<file path="src/rtl/axil_pkg.sv">
// rtl/axil_pkg.sv - shared types for the AXI-Lite read slave
// Purpose: response codes and read-slave FSM state encoding.
// Ports: none (package).
package axil_pkg;

  typedef enum logic [1:0] {
    OKAY   = 2'b00,
    EXOKAY = 2'b01,
    SLVERR = 2'b10,
    DECERR = 2'b11
  } resp_t;

  typedef enum logic [1:0] {
    IDLE = 2'd0,
    WAIT = 2'd1,
    RESP = 2'd2
  } rd_slave_state_t;

endpackage

</file>
<file path="src/rtl/axil_rd_slave_if.sv">
// rtl/axil_rd_slave_if.sv - AXI-Lite read address / read data channel bundle
// Purpose: groups the AR and R channel signals of one AXI-Lite read port.
// Ports: ARADDR, ARVALID, ARREADY, RDATA, RRESP, RVALID, RREADY;
//        modport slave (responder side), modport master (requester side).
interface axil_rd_slave_if
  import axil_pkg::*;
#(
  parameter int ADDR_WIDTH = 32,
  parameter int DATA_WIDTH = 32
);
  logic [ADDR_WIDTH-1:0] ARADDR;
  logic                  ARVALID;
  logic                  ARREADY;
  logic [DATA_WIDTH-1:0] RDATA;
  resp_t                 RRESP;
  logic                  RVALID;
  logic                  RREADY;

  modport slave (
    input  ARADDR, ARVALID, RREADY,
    output ARREADY, RDATA, RRESP, RVALID
  );

  modport master (
    output ARADDR, ARVALID, RREADY,
    input  ARREADY, RDATA, RRESP, RVALID
  );
endinterface

</file>
<file path="src/rtl/axil_reg_bank.sv">
// rtl/axil_reg_bank.sv - register array with local write port and indexed read
// Purpose: holds NUM_REGS data registers, written locally, read combinationally.
// Ports: clk, rst (async active-low); wr_en/wr_idx/wr_data write port;
//        rd_idx in, rd_data out (combinational read of the current contents).
module axil_reg_bank #(
  parameter int DATA_WIDTH = 32,
  parameter int NUM_REGS   = 16,
  parameter int IDX_W      = $clog2(NUM_REGS)
) (
  input  logic                  clk,
  input  logic                  rst,
  input  logic                  wr_en,
  input  logic [IDX_W-1:0]      wr_idx,
  input  logic [DATA_WIDTH-1:0] wr_data,
  input  logic [IDX_W-1:0]      rd_idx,
  output logic [DATA_WIDTH-1:0] rd_data
);
  logic [DATA_WIDTH-1:0] regs_q [NUM_REGS];

  always_ff @(posedge clk or negedge rst) begin
    if (!rst) begin
      for (int i = 0; i < NUM_REGS; i++) begin
        regs_q[i] <= '0;
      end
    end else if (wr_en) begin
      regs_q[wr_idx] <= wr_data;
    end
  end

  // Read sees the pre-write value when a write to the same index lands this edge.
  assign rd_data = regs_q[rd_idx];
endmodule

</file>
<file path="src/rtl/axil_rd_slave.sv">
// rtl/axil_rd_slave.sv - AXI-Lite read-only register slave, one outstanding read
// Purpose: decodes AR addresses onto a local register bank and returns R responses.
// Ports: clk, rst (async active-low); bus (axil_rd_slave_if.slave, AR/R channels);
//        wr_en/wr_idx/wr_data local register write port.
// Config: define AXIL_RD_LATENCY_EN to add a WAIT state of RD_LATENCY cycles.
module axil_rd_slave
  import axil_pkg::*;
#(
  parameter int                    ADDR_WIDTH = 32,
  parameter int                    DATA_WIDTH = 32,
  parameter int                    NUM_REGS   = 16,
  parameter logic [ADDR_WIDTH-1:0] BASE_ADDR  = '0,
  parameter int                    RD_LATENCY = 2
) (
  input  logic                        clk,
  input  logic                        rst,
  axil_rd_slave_if.slave              bus,
  input  logic                        wr_en,
  input  logic [$clog2(NUM_REGS)-1:0] wr_idx,
  input  logic [DATA_WIDTH-1:0]       wr_data
);
  localparam int IDX_W = $clog2(NUM_REGS);
  localparam logic [ADDR_WIDTH-1:0] REGION_BYTES = ADDR_WIDTH'(NUM_REGS * 4);

  if (RD_LATENCY < 1 || RD_LATENCY > 15 || (NUM_REGS & (NUM_REGS - 1)) != 0) begin : g_param_check
    $error("axil_rd_slave: RD_LATENCY must be 1..15 and NUM_REGS a power of two");
  end

  rd_slave_state_t       state_q, state_d;
  logic                  arready_q, arready_d;
  logic                  rvalid_q, rvalid_d;
  logic [DATA_WIDTH-1:0] rdata_q, rdata_d;
  resp_t                 rresp_q, rresp_d;
  resp_t                 dec_resp;
  logic                  ar_hs;
  logic [ADDR_WIDTH-1:0] dec_addr, dec_off;
  logic [IDX_W-1:0]      rd_idx;
  logic [DATA_WIDTH-1:0] rd_data;

  axil_reg_bank #(.DATA_WIDTH(DATA_WIDTH), .NUM_REGS(NUM_REGS)) u_bank (
    .clk     (clk),
    .rst     (rst),
    .wr_en   (wr_en),
    .wr_idx  (wr_idx),
    .wr_data (wr_data),
    .rd_idx  (rd_idx),
    .rd_data (rd_data)
  );

  assign ar_hs = (state_q == IDLE) && arready_q && bus.ARVALID;

`ifdef AXIL_RD_LATENCY_EN
  localparam logic [3:0] LAT_M1 = 4'(RD_LATENCY - 1);
  logic [ADDR_WIDTH-1:0] araddr_q, araddr_d;
  logic [3:0]            cnt_q, cnt_d;

  // Response is formed when leaving WAIT, so decode the captured address.
  assign dec_addr = araddr_q;

  always_comb begin
    araddr_d = araddr_q;
    cnt_d    = cnt_q;
    if (ar_hs) begin
      araddr_d = bus.ARADDR;
      cnt_d    = LAT_M1;
    end else if (state_q == WAIT && cnt_q != 4'd0) begin
      cnt_d = cnt_q - 4'd1;
    end
  end

  always_ff @(posedge clk or negedge rst) begin
    if (!rst) begin
      araddr_q <= '0;
      cnt_q    <= 4'd0;
    end else begin
      araddr_q <= araddr_d;
      cnt_q    <= cnt_d;
    end
  end
`else
  // Response is formed on the handshake edge itself, straight from ARADDR.
  assign dec_addr = bus.ARADDR;
`endif

  // Unsigned subtraction: addresses below BASE_ADDR wrap high and land in DECERR.
  assign dec_off = dec_addr - BASE_ADDR;
  assign rd_idx  = dec_off[IDX_W+1:2];

  always_comb begin
    dec_resp = OKAY;
    if (dec_addr[1:0] != 2'b00) begin
      dec_resp = SLVERR;
    end else if (dec_off >= REGION_BYTES) begin
      dec_resp = DECERR;
    end
  end

  always_comb begin
    state_d = state_q;
    rdata_d = rdata_q;
    rresp_d = rresp_q;
    case (state_q)
      IDLE: begin
        if (ar_hs) begin
`ifdef AXIL_RD_LATENCY_EN
          state_d = WAIT;
`else
          state_d = RESP;
`endif
        end
      end
`ifdef AXIL_RD_LATENCY_EN
      WAIT: begin
        if (cnt_q == 4'd0) state_d = RESP;
      end
`endif
      RESP: begin
        if (rvalid_q && bus.RREADY) state_d = IDLE;
      end
      default: state_d = IDLE;
    endcase

    arready_d = (state_d == IDLE);
    rvalid_d  = (state_d == RESP);

    // Capture the response only on entry to RESP so it holds until accepted.
    if (state_q != RESP && state_d == RESP) begin
      rresp_d = dec_resp;
      rdata_d = (dec_resp == OKAY) ? rd_data : '0;
    end
  end

  always_ff @(posedge clk or negedge rst) begin
    if (!rst) begin
      state_q   <= IDLE;
      arready_q <= 1'b0;
      rvalid_q  <= 1'b0;
      rdata_q   <= '0;
      rresp_q   <= OKAY;
    end else begin
      state_q   <= state_d;
      arready_q <= arready_d;
      rvalid_q  <= rvalid_d;
      rdata_q   <= rdata_d;
      rresp_q   <= rresp_d;
    end
  end

  assign bus.ARREADY = arready_q;
  assign bus.RVALID  = rvalid_q;
  assign bus.RDATA   = rdata_q;
  assign bus.RRESP   = rresp_q;
endmodule

</file>
<file path="src/flat_wrapper.sv">
// flat-port wrapper written by rule: the top's interface ports become plain ports
module axil_rd_slave_flat import axil_pkg::*;
#(
  parameter int                    ADDR_WIDTH = 32,
  parameter int                    DATA_WIDTH = 32,
  parameter int                    NUM_REGS   = 16,
  parameter logic [ADDR_WIDTH-1:0] BASE_ADDR  = '0,
  parameter int                    RD_LATENCY = 2
)
  (clk, rst, wr_en, wr_idx, wr_data, bus_ARADDR, bus_ARVALID, bus_RREADY, bus_ARREADY, bus_RDATA, bus_RRESP, bus_RVALID);
  axil_rd_slave_if #(.ADDR_WIDTH(ADDR_WIDTH), .DATA_WIDTH(DATA_WIDTH)) bus_i ();
  input  logic clk;
  input  logic rst;
  input  logic wr_en;
  input  logic [$clog2(NUM_REGS)-1:0] wr_idx;
  input  logic [DATA_WIDTH-1:0] wr_data;
  input wire logic [$bits(bus_i.ARADDR)-1:0] bus_ARADDR;
  input wire logic [$bits(bus_i.ARVALID)-1:0] bus_ARVALID;
  input wire logic [$bits(bus_i.RREADY)-1:0] bus_RREADY;
  output wire logic [$bits(bus_i.ARREADY)-1:0] bus_ARREADY;
  output wire logic [$bits(bus_i.RDATA)-1:0] bus_RDATA;
  output wire logic [$bits(bus_i.RRESP)-1:0] bus_RRESP;
  output wire logic [$bits(bus_i.RVALID)-1:0] bus_RVALID;
  assign bus_i.ARADDR = bus_ARADDR;
  assign bus_i.ARVALID = bus_ARVALID;
  assign bus_i.RREADY = bus_RREADY;
  assign bus_ARREADY = bus_i.ARREADY;
  assign bus_RDATA = bus_i.RDATA;
  assign bus_RRESP = bus_i.RRESP;
  assign bus_RVALID = bus_i.RVALID;
  axil_rd_slave #(.ADDR_WIDTH(ADDR_WIDTH), .DATA_WIDTH(DATA_WIDTH), .NUM_REGS(NUM_REGS), .BASE_ADDR(BASE_ADDR), .RD_LATENCY(RD_LATENCY)) u_core (.clk(clk), .rst(rst), .bus(bus_i), .wr_en(wr_en), .wr_idx(wr_idx), .wr_data(wr_data));
endmodule
</file>
<file path="config.mk">
export PLATFORM = asap7
export DESIGN_NAME = axil_rd_slave_flat
export DESIGN_NICKNAME = d
export VERILOG_FILES = /design/src/rtl/axil_pkg.sv /design/src/rtl/axil_rd_slave_if.sv /design/src/rtl/axil_reg_bank.sv /design/src/rtl/axil_rd_slave.sv /design/src/flat_wrapper.sv
export SDC_FILE = /design/constraint.sdc
export NUM_CORES = 1
export LEC_CHECK = 0
export BUFFER_PORTS_ARGS = -buffer_cell BUFx2_ASAP7_75t_R
export CAP_MARGIN = 20
export CORE_ASPECT_RATIO = 0.7
export CORE_MARGIN = 0.75
export CORE_UTILIZATION = 65
export CORNER = TC
export CTS_BUF_LIST = BUFx8_ASAP7_75t_R BUFx16f_ASAP7_75t_R
export DETAILED_ROUTE_END_ITERATION = 10
export PLACE_DENSITY = 0.85
export RECOVER_POWER = 100
export SETUP_SLACK_MARGIN = 30.0
export SKIP_LAST_GASP = 1
export SYNTH_ARGS = -nofsm -noshare
export SYNTH_HDL_FRONTEND = slang
export SYNTH_SLANG_ARGS = --single-unit
</file>
<file path="constraint.sdc">
# times in ps, capacitances in fF
create_clock -name clk -period 363 [get_ports clk]
set_input_delay 54.45 -clock clk [delete_from_list [all_inputs] [get_ports clk]]
set_output_delay 54.45 -clock clk [all_outputs]
set_load 2 [all_outputs]
</file>
Word level (Yosys, flattened, before mapping) --
Cells that the tools add are included.
Word-level totals: bits in registers 550, output and inout bits 36, logic and storage cells 51
Operators by class: $lt $le $gt $ge 4, equal/unequal tests 3, multiplexer cells 12, bitwise logic cells 2, reduce and logical (&&, ||, !) cells 9
Operators with widths (count):
- 512-bit bitwise mux | 1
- 32-bit binary-select mux with 4-bit select | 1
- 32-bit demux with 4-bit select | 1
- 32-bit 2-to-1 mux | 4
- 32-bit by 7-bit greater-or-equal comparator with 1-bit output (second input constant) | 1
- 5-bit greater-or-equal comparator (second input constant) | 2
- 4-bit NOT with 5-bit output | 2
- 2-bit 2-to-1 mux | 4
- 2-bit zero test | 3
- 1-bit logical AND | 5
- 5-bit by 1-bit < comparator with 1-bit output (second input constant) | 1
- 2-bit == test (second input constant) | 2
- 2-bit one-hot mux with 2 select lines | 1
- 2-bit inequality test (second input constant) | 1
- 2-bit nonzero test | 1

Longest topological paths before layout --
Gate-level depths: netlist of the first run.
word-level depth 7, mapped depth 7, gate-level depth less buffers 4

Hierarchy --
From an unflattened synthesis of the first run, not the netlist that was laid out.
Second synthesis, totals: cells, all modules 2807, area, all modules 412.031 sq um
Modules (own cells, without submodules):
- axil_reg_bank | times used 1, cells each 2674, area each 389.650 sq um, seq. area each 194.089 sq um
- axil_rd_slave | times used 1, cells each 133, area each 22.380 sq um, seq. area each 13.647 sq um

Worst setup path before layout of the first run --
OpenSTA, ideal clock, no wires.
path kind in2reg, start input port wr_idx[3], end register u_core.u_bank.regs_q[34] (netlist bit), library setup time 18.8 ps, arrival time 232.6 ps, data required time 344.2 ps, setup slack 111.6 ps, stages on the path 7, path buffers 3, path through BUFx3 -> INVx1 -> OR4x1 -> BUFx2 -> BUFx3 -> NAND2x1 -> OA21x2
Between the ends: cells in the longest elaborated chain, start to end 6
RTL lines:
- from (decl) | RTL line flat_wrapper.sv:15 | input logic [$clog2(NUM_REGS)-1:0] wr_idx;
- 4-bit NOT with 5-bit output (not written as such) * | RTL line axil_reg_bank.sv:26 | regs_q[wr_idx] <= wr_data;
- 5-bit greater-or-equal comparator (not written as such) or 5-bit by 1-bit < comparator with 1-bit output (tied branches) | RTL line axil_reg_bank.sv:26
- 1-bit logical AND (not written as such) | RTL line axil_reg_bank.sv:26
- 32-bit 2-to-1 mux (not written as such) | RTL line axil_reg_bank.sv:26
- 32-bit demux with 4-bit select * | RTL line axil_reg_bank.sv:26
- 512-bit bitwise mux * | RTL line axil_reg_bank.sv:26
- to (signal, indexed assignment) | RTL line axil_reg_bank.sv:26
- to (decl) | RTL line axil_reg_bank.sv:18 | logic [DATA_WIDTH-1:0] regs_q [NUM_REGS];
Mark *: on every way between the ends. The rest lies on a longest branch, timed or not. A chain may end at the register's enable or synchronous reset.

Final worst setup path of the first run --
start input port wr_idx[2], end register u_core.u_bank.regs_q[196] (netlist bit)
The elaborated chain is that of the path after synthesis.

==> results of run 1 <==
-- synthesized netlist by cell type, types with 2 or more instances --
cell type | n | share of area
DFFASRHQNx1 | 548 | 0.52
NOR2x1 | 451 | 0.098
AO21x1 | 449 | 0.098
NAND2x1 | 322 | 0.070
INVx1 | 303 | 0.033
OA211x2 | 256 | 0.074
BUFx2 | 172 | 0.031
OA21x2 | 64 | 0.016
OA33x2 | 64 | 0.023
BUFx3 | 51 | 0.011
AO32x1 | 32 | 0.0093
BUFx6f | 21 | 0.0076
OR4x1 | 9 | 0.0023
AND5x1 | 8 | 0.0023
AND3x1 | 4 | 0.00087
BUFx4f | 4 | 0.0012
OR2x2 | 3 | 0.00065
AND4x1 | 2 | 0.00051
BUFx12f | 2 | 0.0013
OR3x1 | 2 | 0.00044
-- per-layer routing --
metal	vias to the layer above	routed length, µm
M2	15300	2700
M4	141	1490
M1	9756	-
M3	2588	4220
M5	2	144
M6	0	1
M7	-	0
-- critical path, stage by stage --
cell and delay, ps:
BUFx2 27, INVx1 28, AND5x1 43, BUFx2 156
NOR2x1 42, AO21x1 30
-- per-stage QoR --
| step | utilization | hold slack, ps | instances | setup slack, ps |
|---|---|---|---|---|
| global route | 0.720 | 1.52 | 3527 | 52.5 |
| finish | 0.720 | 5.20 | 3527 | 59.7 |
| CTS | 0.724 | 2.24 | 3525 | 91.0 |
| detailed placement | 0.701 | 58.6 | 3432 | 63.5 |
| floorplan | - | 33.3 | 3320 | 112 |
| global placement | 0.701 | 57.8 | 3432 | 65.7 |
-- cells in the final DEF, fill, tap and decap left out --
cell type,n
CKINVDCx11,1
BUFx10,2
NAND2x1,322
INVx1,307
OA21x2,64
BUFx3,8
OAI22x1,1
OR3x1,2
AND5x1,8
TIEHIx1,548
OA211x2,256
BUFx6f,14
BUFx2,189
BUFx8,9
AND4x1,2
BUFx24,1
AOI21x1,1
AND2x2,1
DFFASRHQNx1,548
AND3x1,4
AO21x1,449
AO32x1,32
OA33x2,64
INVx2,4
OR5x1,1
OR4x1,9
NOR3x1,1
NOR2x1,451
INVx13,1
INVx3,6
INVx4,1
INVx5,1
OR2x2,3
BUFx16f,25
-- final cells by class --
cell class              count  area [µm²]  share of cell area
flip-flops and latches    548         208               0.473
inverters                 303        13.3              0.0303
well taps                 191        5.57              0.0127
repair buffers            215        17.5              0.0400
clock buffers              33        9.42              0.0215
tie cells                 548        24.0              0.0546
multi-input cells        1671         160               0.364
clock inverters            18        1.60             0.00365
-- state kept, by name, indices dropped and copies added, names as in the netlist --
name,count
u_core.bus.RDATA,32
u_core.bus.RVALID,1
u_core.bus.ARREADY,1
u_core.bus.RRESP,2
u_core.u_bank.regs_q,512
-- timing repair --
item                                   in CTS  in global routing
hold buffers                               42                  2
endpoints found under the hold margin     547                  7
setup buffers                               0                  0
-- path summary, 6_finish.rpt --
kind                                     start                        end  slack, ps  cells after the start
min in group asynchronous                  rst   u_core.u_bank.regs_q[17]         53                      4
min reg2reg                u_core.bus.RRESP[1]        u_core.bus.RRESP[1]         59                      1
min                                wr_data[30]  u_core.u_bank.regs_q[478]          5                      3
max reg2reg                  u_core.bus.RVALID       u_core.bus.RDATA[14]         69                      4
max                                  wr_idx[2]  u_core.u_bank.regs_q[196]         60                      6
max in group asynchronous                  rst  u_core.u_bank.regs_q[397]        130                      4
-- power groups by stage --
stage / Clock, mW / Sequential [mW] / Combinational (mW)
after floorplan: 0 / 2.42 / 1.09
after global placement: 0 / 2.45 / 1.20
after detailed placement: 0 / 2.46 / 1.22
after CTS: 1.19 / 2.43 / 1.24
after global routing: 1.24 / 2.45 / 1.31
final: 1.19 / 2.43 / 1.25
-- cells by family after synthesis --
group,count (synthesis),share of synthesized area
other,1,0.000109
AOI/OAI and AO/OA,867,0.221
and+or+nand+nor,804,0.176
DFF,548,0.517
buffers and inverters,553,0.0854
==> out/results.ini, run 1 <==
[die]
core_um2 = 609
initial_core_util = 0.659
die_w_um = 31.2
die_area_um2 = 696
rows = 76
die_h_um = 22.3
ios = 109

[clocking]
htreeDepth = 1
cts.reportedPaths.clkPinSlew_ps = 19
clock_path_buffers = 3
clock-sinks = 548
cts_resized = 0
cts_buffers = 28
clock_latency_ps = 112
cts_root_buf = BUFx8
tritoncts = done

[route]
via_per_inst = 7.88
wl_per_cell_um = 2.43
drt_iter0_drc = 1134
vias = 27787
routed_wl_um = 8560
drc = 0
first_pass_iters = 6
ant_nets = 0

[power]
switching_share = 0.311
power_density_nw_per_um2 = 11100
p_total_mw = 4.88
power.switching_mw = 1.52
p_leak_nw = 260
cell_internal_pwr_mw = 3.36
seqPwrFrac = 0.499
ir_worst_vdd_mv = 5.88
power_frac_clock = 0.245
power_frac_comb = 0.256

[worst_setup_path]
worstSetupStartpointType = input port
cp-end-kind = register
path_class = input port to register
worstPathMaxFanout = 64
crit_arrival_ps = 391
required_ps = 451

[hold_path]
hp-class = input port to register

[timing]
tns_ps = 0
final_hold_viol_count = 0
finalCritPeriodShare = 0.836
worst_slew_margin_rel = -0.340
setup_viol = 0
tightest_slew_ps = 429
fin_crit_ps = 303
clock_skew_ps = 19.8
max_freq_mhz = 3300
rsz0062_at_grt = false
drv_slew = 444

[yosys]
synth_seq_cells = 548
syn_inst = 2773
postSynthAreaPerCell_um2 = 0.145
ys_async_sr_fraction = 1.00
synth-seq-area-share = 0.517
synth-main-ff-cell = DFFASRHQNx1
ys_warn_count = 1
netlist_area_um2 = 402
synthDistinctLibCells = 26

[cells_and_area]
layout.nets = 3388
final_area_um2 = 439
fillers = 3043
antennaDiodeCount = 0
drive_gt1_frac = 0.195
area.growth.synth_to_final_pct = 9.21

[global_routing]
gr-usage-m3 = 0.300
m4_usage = 0.0342
first_global_vias = 25345
busiest_layer = M2
track_usage = 0.147
use_m2 = 0.378
grt_max_degree = 94
grt_pass1_wl_um = 13500
grt_overflow = 0

[flow_run]
cap_violations = 0

[outcome]
outcome = finished, violations left
violations = max-slew violations

[placement]
routabilityCongestion = 0.575
hpwl_um = 5030
port_buffers = 108
placed_area_um2 = 427

Note: power is estimated with default switching activity, not from simulation.
==> run 2: changes to the inputs <==
--- a/config.mk
+++ b/config.mk
@@ -5,15 +5,16 @@
 export SDC_FILE = /design/constraint.sdc
 export NUM_CORES = 1
 export LEC_CHECK = 0
+export ABC_AREA = 1
 export BUFFER_PORTS_ARGS = -buffer_cell BUFx2_ASAP7_75t_R
 export CAP_MARGIN = 20
 export CORE_ASPECT_RATIO = 0.7
 export CORE_MARGIN = 0.75
-export CORE_UTILIZATION = 65
+export CORE_UTILIZATION = 63
 export CORNER = TC
 export CTS_BUF_LIST = BUFx8_ASAP7_75t_R BUFx16f_ASAP7_75t_R
 export DETAILED_ROUTE_END_ITERATION = 10
-export PLACE_DENSITY = 0.85
+export PLACE_DENSITY = 0.83
 export RECOVER_POWER = 100
 export SETUP_SLACK_MARGIN = 30.0
 export SKIP_LAST_GASP = 1
==> constraint.sdc (replaced) <==
# times in ps, capacitances in fF
create_clock -name clk -period 290 [get_ports clk]
set_input_delay 43.5 -clock clk [delete_from_list [all_inputs] [get_ports clk]]
set_output_delay 43.5 -clock clk [all_outputs]
set_load 2 [all_outputs]
==> out/results.ini, run 2 <==
[outcome]
outcome = finished, violations left
violations = max-slew violations

[yosys]
netlist_top_cells_count = 702 x AO21x1, 657 x NOR2x1, 548 x DFFASRHQNx1
netlist_area_um2 = 425  ; +5.7%
yosysMostFrequentCell = AO21x1
ys_warn_count = 1  ; unchanged
synthTopCellsByArea = DFFASRHQNx1 49%, AO21x1 14%, NOR2x1 14%, AOI21x1 3.6%, NAND2x1 3.4%
synthDistinctLibCells = 25  ; -3.8%
ys_async_sr_fraction = 1.00  ; unchanged
syn_inst = 2918  ; +5.2%
synth-seq-area-share = 0.489  ; -0.0278
synth-main-ff-cell = DFFASRHQNx1
synth_seq_cells = 548  ; unchanged
yosys.area.top_type_share = 0.489  ; -0.0278
postSynthAreaPerCell_um2 = 0.146  ; +0.43%
synth.largest_area_cell = DFFASRHQNx1

[timing]
worst_slew_margin_rel = -0.0688  ; +0.271
drv_slew = 48  ; -89%
clock_skew_ps = 11.7  ; -8.17 ps
max_freq_mhz = 3890
setup_viol = 0  ; unchanged
final_hold_viol_count = 0  ; unchanged
tightest_slew_ps = 342  ; -86.7 ps
rsz0062_at_grt = true
tns_ps = 0  ; unchanged
finalCritPeriodShare = 0.886
fin_crit_ps = 257

[power]
p_leak_nw = 279  ; +7.3%
cell_internal_pwr_mw = 4.22  ; +26%
switching_share = 0.317  ; +0.00628
power_frac_clock = 0.240  ; -0.005
power_frac_comb = 0.269  ; +0.013
power.switching_mw = 1.96  ; +29%
seqPwrFrac = 0.491  ; -0.008
power_density_nw_per_um2 = 13400  ; +21%
ir_worst_vdd_mv = 6.44  ; +9.5%

[global_routing]
first_global_vias = 26118  ; +3.0%
grt_overflow = 0  ; unchanged
grt_pass1_wl_um = 14900  ; +10%
grt_max_degree = 69  ; -27%
track_usage = 0.153  ; +0.00583

[worst_setup_path]
path_class = input port to register
worstSetupStartpointType = input port
max_stage_delay_ps = 112  ; -44 ps
cp-end-kind = register
required_ps = 380  ; -70 ps
path_cells = BUFx2 -> INVx1 -> AND3x1 -> AND3x1 -> BUFx2 -> NOR2x1 -> AO21x1
worstPathMaxFanout = 42  ; -34%
critical_path.top_delay_family = buffers and inverters
critPathBufInv = 3  ; unchanged
crit_path_top_delay_cell = BUFx2
crit_arrival_ps = 347  ; -44 ps

[die]
core_um2 = 670  ; +9.9%
initial_core_util = 0.634  ; -0.0251
die_h_um = 23.2  ; +4.1%
rows = 80  ; +5.3%
die_area_um2 = 756  ; +8.5%
die_w_um = 32.5  ; +4.2%
ios = 109  ; unchanged

[route]
ant_nets = 0  ; unchanged
drc = 0  ; unchanged
vias = 29240  ; +5.2%
first_pass_iters = 4  ; -2
wl_per_cell_um = 2.59  ; +6.6%
via_per_inst = 7.85  ; -0.42%
routed_wl_um = 9650  ; +13%
drt_iter0_drc = 751  ; -34%

[cells_and_area]
area.growth.synth_to_final_pct = 8.66
largest_register = u_core.u_bank.regs_q
final_util = 0.689  ; -0.0309
layout.nets = 3578  ; +5.6%
antennaDiodeCount = 0  ; unchanged
drive_gt1_frac = 0.156  ; -0.0389
layout_common_cells = 702 x AO21x1, 657 x NOR2x1, 548 x DFFASRHQNx1, 548 x TIEHIx1, 206 x BUFx2
final_common_cell = AO21x1
largest_reg_flops = 512  ; unchanged

[clocking]
tritoncts = done
clock_latency_ps = 102  ; -9 ps
cts_root_buf = BUFx8
clock_path_buffers = 3  ; unchanged
htreeDepth = 1  ; unchanged
cts_buffers = 28  ; unchanged
clock-sinks = 548  ; unchanged
cts.reportedPaths.clkPinSlew_ps = 17  ; -2 ps

[placement]
hpwl_um = 5850  ; +16%
port_buffers = 108  ; unchanged
routabilityCongestion = 0.576  ; +0.14%

[hold_path]
hp-class = input port to register

[flow_run]
cap_violations = 0  ; unchanged

run 2: changes by cell type after synthesis, moves of 64 or more:
cell     before  now
INVx1       303   69
OA33x2       64    0
OA21x2       64  129
NOR2x1      451  657
AOI21x1       1  131
OR2x2         3   99
AO21x1      449  702
OAI21x1       0   96
OA211x2     256    0
NAND2x1     322  166
run 2: layout make-up:
| type | instances | area [µm²] |
|---|---|---|
| Multi-Input combinational cell | 2036 | 187 |
| Sequential cell | 548 | 208 |
| Tap cell | 201 | 5.86 |
| Tie cell | 548 | 24.0 |
| Timing Repair Buffer | 267 | 22.8 |
| Inverter | 76 | 3.59 |
| Fill cell | 3296 | 208 |
| Clock buffer | 33 | 9.56 |
| Clock inverter | 18 | 1.14 |
run 2: timing repair:
| item | in CTS | in global routing |
|---|---|---|
| endpoints found under the setup margin | 22 | 27 |
| resized for setup | 5 | 22 |
| hold buffers | 55 | 2 |
| pin swaps | 1 | 0 |
| endpoints found under the hold margin | 582 | 2 |
| setup buffers | 0 | 2 |
run 2: final timing paths:
path | slack [ps] | startpoint | cells after the start | endpoint
hold reg to reg | 60 | u_core.bus.RRESP[1] | 1 | u_core.bus.RRESP[1]
max in group asynchronous | 104 | rst | 4 | u_core.bus.RDATA[26]
hold / removal | 4 | wr_data[22] | 3 | u_core.u_bank.regs_q[246]
setup reg to reg | 33 | u_core.bus.ARREADY | 7 | u_core.bus.RDATA[5]
setup / recovery | 33 | wr_idx[1] | 7 | u_core.u_bank.regs_q[216]
min in group asynchronous | 42 | rst | 4 | u_core.u_bank.regs_q[426]
run 2: kinds of logic (layout without fill, tap and decap cells):
| logic type | Yosys count | after routing | synth area share |
|---|---|---|---|
| and+or+nand+nor | 977 | 977 | 0.202 |
| buffers and inverters | 333 | 394 | 0.0708 |
| AOI/OAI and AO/OA | 1059 | 1059 | 0.238 |
| DFF | 548 | 548 | 0.489 |
| other | 1 | 548 | 0.000103 |
run 2: worst reg2reg max path, stage delays in order (launching register included):
cell and delay [ps]:
DFFASRHQNx1 65, INVx3 12, AND3x4 30, NAND2x1 15, NOR3x1 26, BUFx16f 33
NAND2x1 35, OAI21x1 15
run 2: per-layer routing:
| metal | GRT usage | vias to the layer above | routed length (µm) |
|---|---|---|---|
| M7 | 0 | - | 0 |
| M2 | 0.385 | 16104 | 3000 |
| M3 | 0.316 | 2774 | 4770 |
| M6 | 0 | 0 | 0 |
| M1 | - | 10179 | - |
| M4 | 0.0385 | 181 | 1720 |
| M5 | 0.0132 | 2 | 157 |
run 2: power by group through the flow:
stage / logic [mW] / registers, mW / clock network [mW]
after floorplan: 1.44 / 3.02 / 0
after global placement: 1.60 / 3.06 / 0
after detailed placement: 1.63 / 3.07 / 0
after CTS: 1.65 / 3.03 / 1.48
after global routing: 1.74 / 3.06 / 1.54
final: 1.66 / 3.03 / 1.48
run 2: per-stage QoR:
step	hold slack (ps)	worst slack (ps)	instances	power, mW	cell area (µm²)
2_1_floorplan	22.3	48.4	3465	4.46	449
3_3_place_gp	57.9	21.5	3617	4.66	450
3_5_place_dp	59.1	15.9	3617	4.70	450
4_1_cts	0.0897	30.4	3723	6.16	465
5_1_grt	0.313	24.3	3727	6.34	462
6_report	4.16	33.0	3727	6.18	462
==> run 3: changes to the inputs <==
--- a/config.mk
+++ b/config.mk
@@ -9,15 +9,17 @@
 export BUFFER_PORTS_ARGS = -buffer_cell BUFx2_ASAP7_75t_R
 export CAP_MARGIN = 20
 export CORE_ASPECT_RATIO = 0.7
-export CORE_MARGIN = 0.75
+export CORE_MARGIN = 2
 export CORE_UTILIZATION = 63
 export CORNER = TC
 export CTS_BUF_LIST = BUFx8_ASAP7_75t_R BUFx16f_ASAP7_75t_R
 export DETAILED_ROUTE_END_ITERATION = 10
-export PLACE_DENSITY = 0.83
+export PLACE_DENSITY = 0.81
 export RECOVER_POWER = 100
 export SETUP_SLACK_MARGIN = 30.0
 export SKIP_LAST_GASP = 1
 export SYNTH_ARGS = -nofsm -noshare
 export SYNTH_HDL_FRONTEND = slang
+export SYNTH_HIERARCHICAL = 1
+export SYNTH_MINIMUM_KEEP_SIZE = 0
 export SYNTH_SLANG_ARGS = --single-unit
==> out/results.ini, run 3 <==
[cells_and_area]
ff_latch_area_um2 = 208  ; unchanged
layout.nets = 3662  ; +2.3%
area.growth.synth_to_final_pct = 9.92
largest_reg_flops = 512  ; unchanged
final_cells = 3810  ; +2.2%
fillers = 3588  ; +8.9%
largest_register = u_core/u_bank/regs_q
drive_gt1_frac = 0.245  ; +0.0885
layout_common_cells = 750 x NAND2x1, 548 x DFFASRHQNx1, 548 x TIEHIx1, 470 x OA21x2, 363 x AOI21x1
final_common_cell = NAND2x1
multi_input_area_um2 = 201  ; +7.8%
antennaDiodeCount = 0  ; unchanged

[global_routing]
grt_overflow = 0  ; unchanged
first_global_vias = 27091  ; +3.7%
grt_max_degree = 85  ; +23%
grt_pass1_wl_um = 15800  ; +6.4%
track_usage = 0.132  ; -0.0207

[route]
wl_m2_um = 3460  ; +15%
wl_per_cell_um = 2.72  ; +5.2%
wl_m3_um = 4980  ; +4.4%
m4_length_um = 1730  ; +0.29%
drc = 0  ; unchanged
via_per_inst = 8.00  ; +2.0%
vias = 30477  ; +4.2%
drt_iter0_drc = 767  ; +2.1%
top_layer = M6
first_pass_iters = 4  ; unchanged
ant_nets = 0  ; unchanged
routed_wl_um = 10400  ; +7.5%

[yosys]
synth-seq-area-share = 0.475  ; -0.0142
ys_warn_count = 34  ; +33
yosys.area.top_type_share = 0.475  ; -0.0142
synthDistinctLibCells = 27  ; +8.0%
postSynthAreaPerCell_um2 = 0.147  ; +1.3%
netlist_top_cells_count = 742 x NAND2x1, 548 x DFFASRHQNx1, 470 x OA21x2
synthTopCellsByArea = DFFASRHQNx1 47%, NAND2x1 15%, OA21x2 11%, AOI21x1 9.7%, OAI21x1 4.3%
yosysMostFrequentCell = NAND2x1
synth-main-ff-cell = DFFASRHQNx1
synth.largest_area_cell = DFFASRHQNx1
netlist_area_um2 = 437  ; +3.0%
synth_seq_cells = 548  ; unchanged
ys_async_sr_fraction = 1.00  ; unchanged
syn_inst = 2967  ; +1.7%

[clocking]
htreeDepth = 1  ; unchanged
cts_buffers = 28  ; unchanged
clock_latency_ps = 104  ; about the same
clock_path_buffers = 3  ; unchanged
tritoncts = done
cts_root_buf = BUFx8
cts.reportedPaths.clkPinSlew_ps = 21  ; +4 ps
clock-sinks = 548  ; unchanged

[die]
core_um2 = 687  ; +2.7%
die_w_um = 35.5  ; +9.1%
rows = 81  ; +1.3%
die_h_um = 26.0  ; +12%
die_area_um2 = 924  ; +22%
initial_core_util = 0.636  ; +0.00201
ios = 109  ; unchanged

[power]
power_density_nw_per_um2 = 12600  ; -5.5%
switching_share = 0.321  ; +0.00370
seqPwrFrac = 0.490  ; about the same
ir_worst_vdd_mv = 7.14  ; +11%
cell_internal_pwr_mw = 4.13  ; -2.1%
power_frac_clock = 0.244  ; +0.004
power.switching_mw = 1.95  ; -0.43%
p_leak_nw = 316  ; +13%
power_frac_comb = 0.266  ; -0.003

[flow_run]
cap_violations = 0  ; unchanged

[worst_setup_path]
worstSetupStartpointType = input port
r2r_setup_slack_ps = 33  ; about the same
worstPathMaxFanout = 44  ; +4.8%
timing.rr.end = u_core/bus.RRESP[1]
cp-end-kind = register
r2r_cells = 6  ; -1
required_ps = 369  ; -12 ps
regToRegStartpoint = u_core/bus.RVALID
path_class = input port to register
crit_arrival_ps = 340  ; -8 ps

[timing]
fin_crit_ps = 261  ; +4.29 ps
rsz0062_at_grt = true
max_freq_mhz = 3830  ; -1.6%
final_hold_viol_count = 0  ; unchanged
finalCritPeriodShare = 0.901  ; +0.0148
drv_slew = 85  ; +77%
tns_ps = 0  ; unchanged
tightest_slew_ps = 416  ; +73.8 ps
worst_slew_margin_rel = -0.299  ; -0.231
clock_skew_ps = 10.9  ; -0.791 ps
setup_viol = 0  ; unchanged

[outcome]
violations = max-slew violations
outcome = finished, violations left

[hold_path]
worstHoldStart = wr_data[30]
hold_path_depth = 3  ; unchanged
hp-class = input port to register
hold_path_end = u_core/u_bank/regs_q[478]

[placement]
placed_cells = 3704  ; +2.4%
routabilityCongestion = 0.578  ; +0.33%
port_buffers = 108  ; unchanged
hpwl_um = 6750  ; +15%

## run 3: cell types whose count changed after synthesis, moves of 58 or more
cell	delta
INVx1	+58
OAI21x1	+64
AO21x1	-605
NOR2x1	-557
AOI21x1	+232
NAND2x1	+576
OR2x2	-98
BUFx3	+58
AND2x2	+58
BUFx6f	-74
OA21x2	+341
## run 3: layout make-up
| class | instances | area share |
|---|---|---|
| clock buffer | 32 | 0.0195 |
| clock inverter | 16 | 0.00273 |
| inverter | 131 | 0.0124 |
| multi-input combinational | 2040 | 0.419 |
| sequential | 548 | 0.432 |
| tap | 203 | 0.0123 |
| tie | 548 | 0.0499 |
| timing repair buffer | 292 | 0.0522 |
## run 3: power groups by stage
stage	sequential (mW)	clock [mW]	combinational, mW
2_1_floorplan	2.98	0	1.39
3_3_place_gp	3.01	0	1.57
3_5_place_dp	3.02	0	1.59
4_1_cts	2.97	1.48	1.62
5_1_grt	3.00	1.54	1.69
6_report	2.98	1.48	1.62
## run 3: through the flow
| step | area (µm²) | power [mW] | setup WS [ps] | hold WS, ps | utilization |
|---|---|---|---|---|---|
| floorplan | 461 | 4.37 | 47.7 | 22.3 | - |
| global placement | 470 | 4.58 | 4.58 | 48.8 | 0.684 |
| detailed placement | 470 | 4.61 | 3.16 | 49.0 | 0.684 |
| CTS | 485 | 6.07 | 29.2 | 0.0820 | 0.705 |
| global route | 481 | 6.23 | 21.6 | 0.0362 | 0.700 |
| finish | 481 | 6.08 | 28.7 | 4.60 | 0.700 |
## run 3: worst max-delay path: stages
cell	delay [ps]
BUFx2	23
INVx1	16
AND2x2	42
NAND2x2	23
BUFx2	108
OA21x2	52
## run 3: metal layers
metal  global-route usage  vias up
M6                      0        0
M5                 0.0151        2
M7                      0        -
M4                 0.0377      193
M3                  0.264     2751
M2                  0.334    17178
M1                      -    10353
## run 3: worst max-delay path by stage
stage / startpoint / endpoint / slack (ps) / cells past startpoint
floorplan: bus_ARADDR[2] / u_core/bus.RDATA[1] / 48 / 12
global placement: wr_idx[1] / u_core/u_bank/regs_q[91] / 5 / 7
detailed placement: wr_idx[1] / u_core/u_bank/regs_q[91] / 3 / 7
CTS: u_core/bus.RDATA[12] / bus_RDATA[12] / 29 / 2
global route: u_core/bus.RDATA[29] / bus_RDATA[29] / 22 / 2
finish: wr_idx[3] / u_core/u_bank/regs_q[376] / 29 / 6
## run 3: timing repair
item                                   4_1_cts  5_1_grt
setup endpoints to repair                    6       12
hold buffers                                53        0
endpoints found under the hold margin      641        0
resized for setup                            8       12
setup buffers                                0        5
## run 3: kinds of logic (layout without fill, tap and decap cells)
kind of cell | after synthesis | after routing | synth area share
DFF | 548 | 548 | 0.475
and+or+nand+nor | 950 | 950 | 0.193
other | 2 | 548 | 0.000200
buffers and inverters | 377 | 471 | 0.0630
AOI/OAI and AO/OA | 1090 | 1090 | 0.269
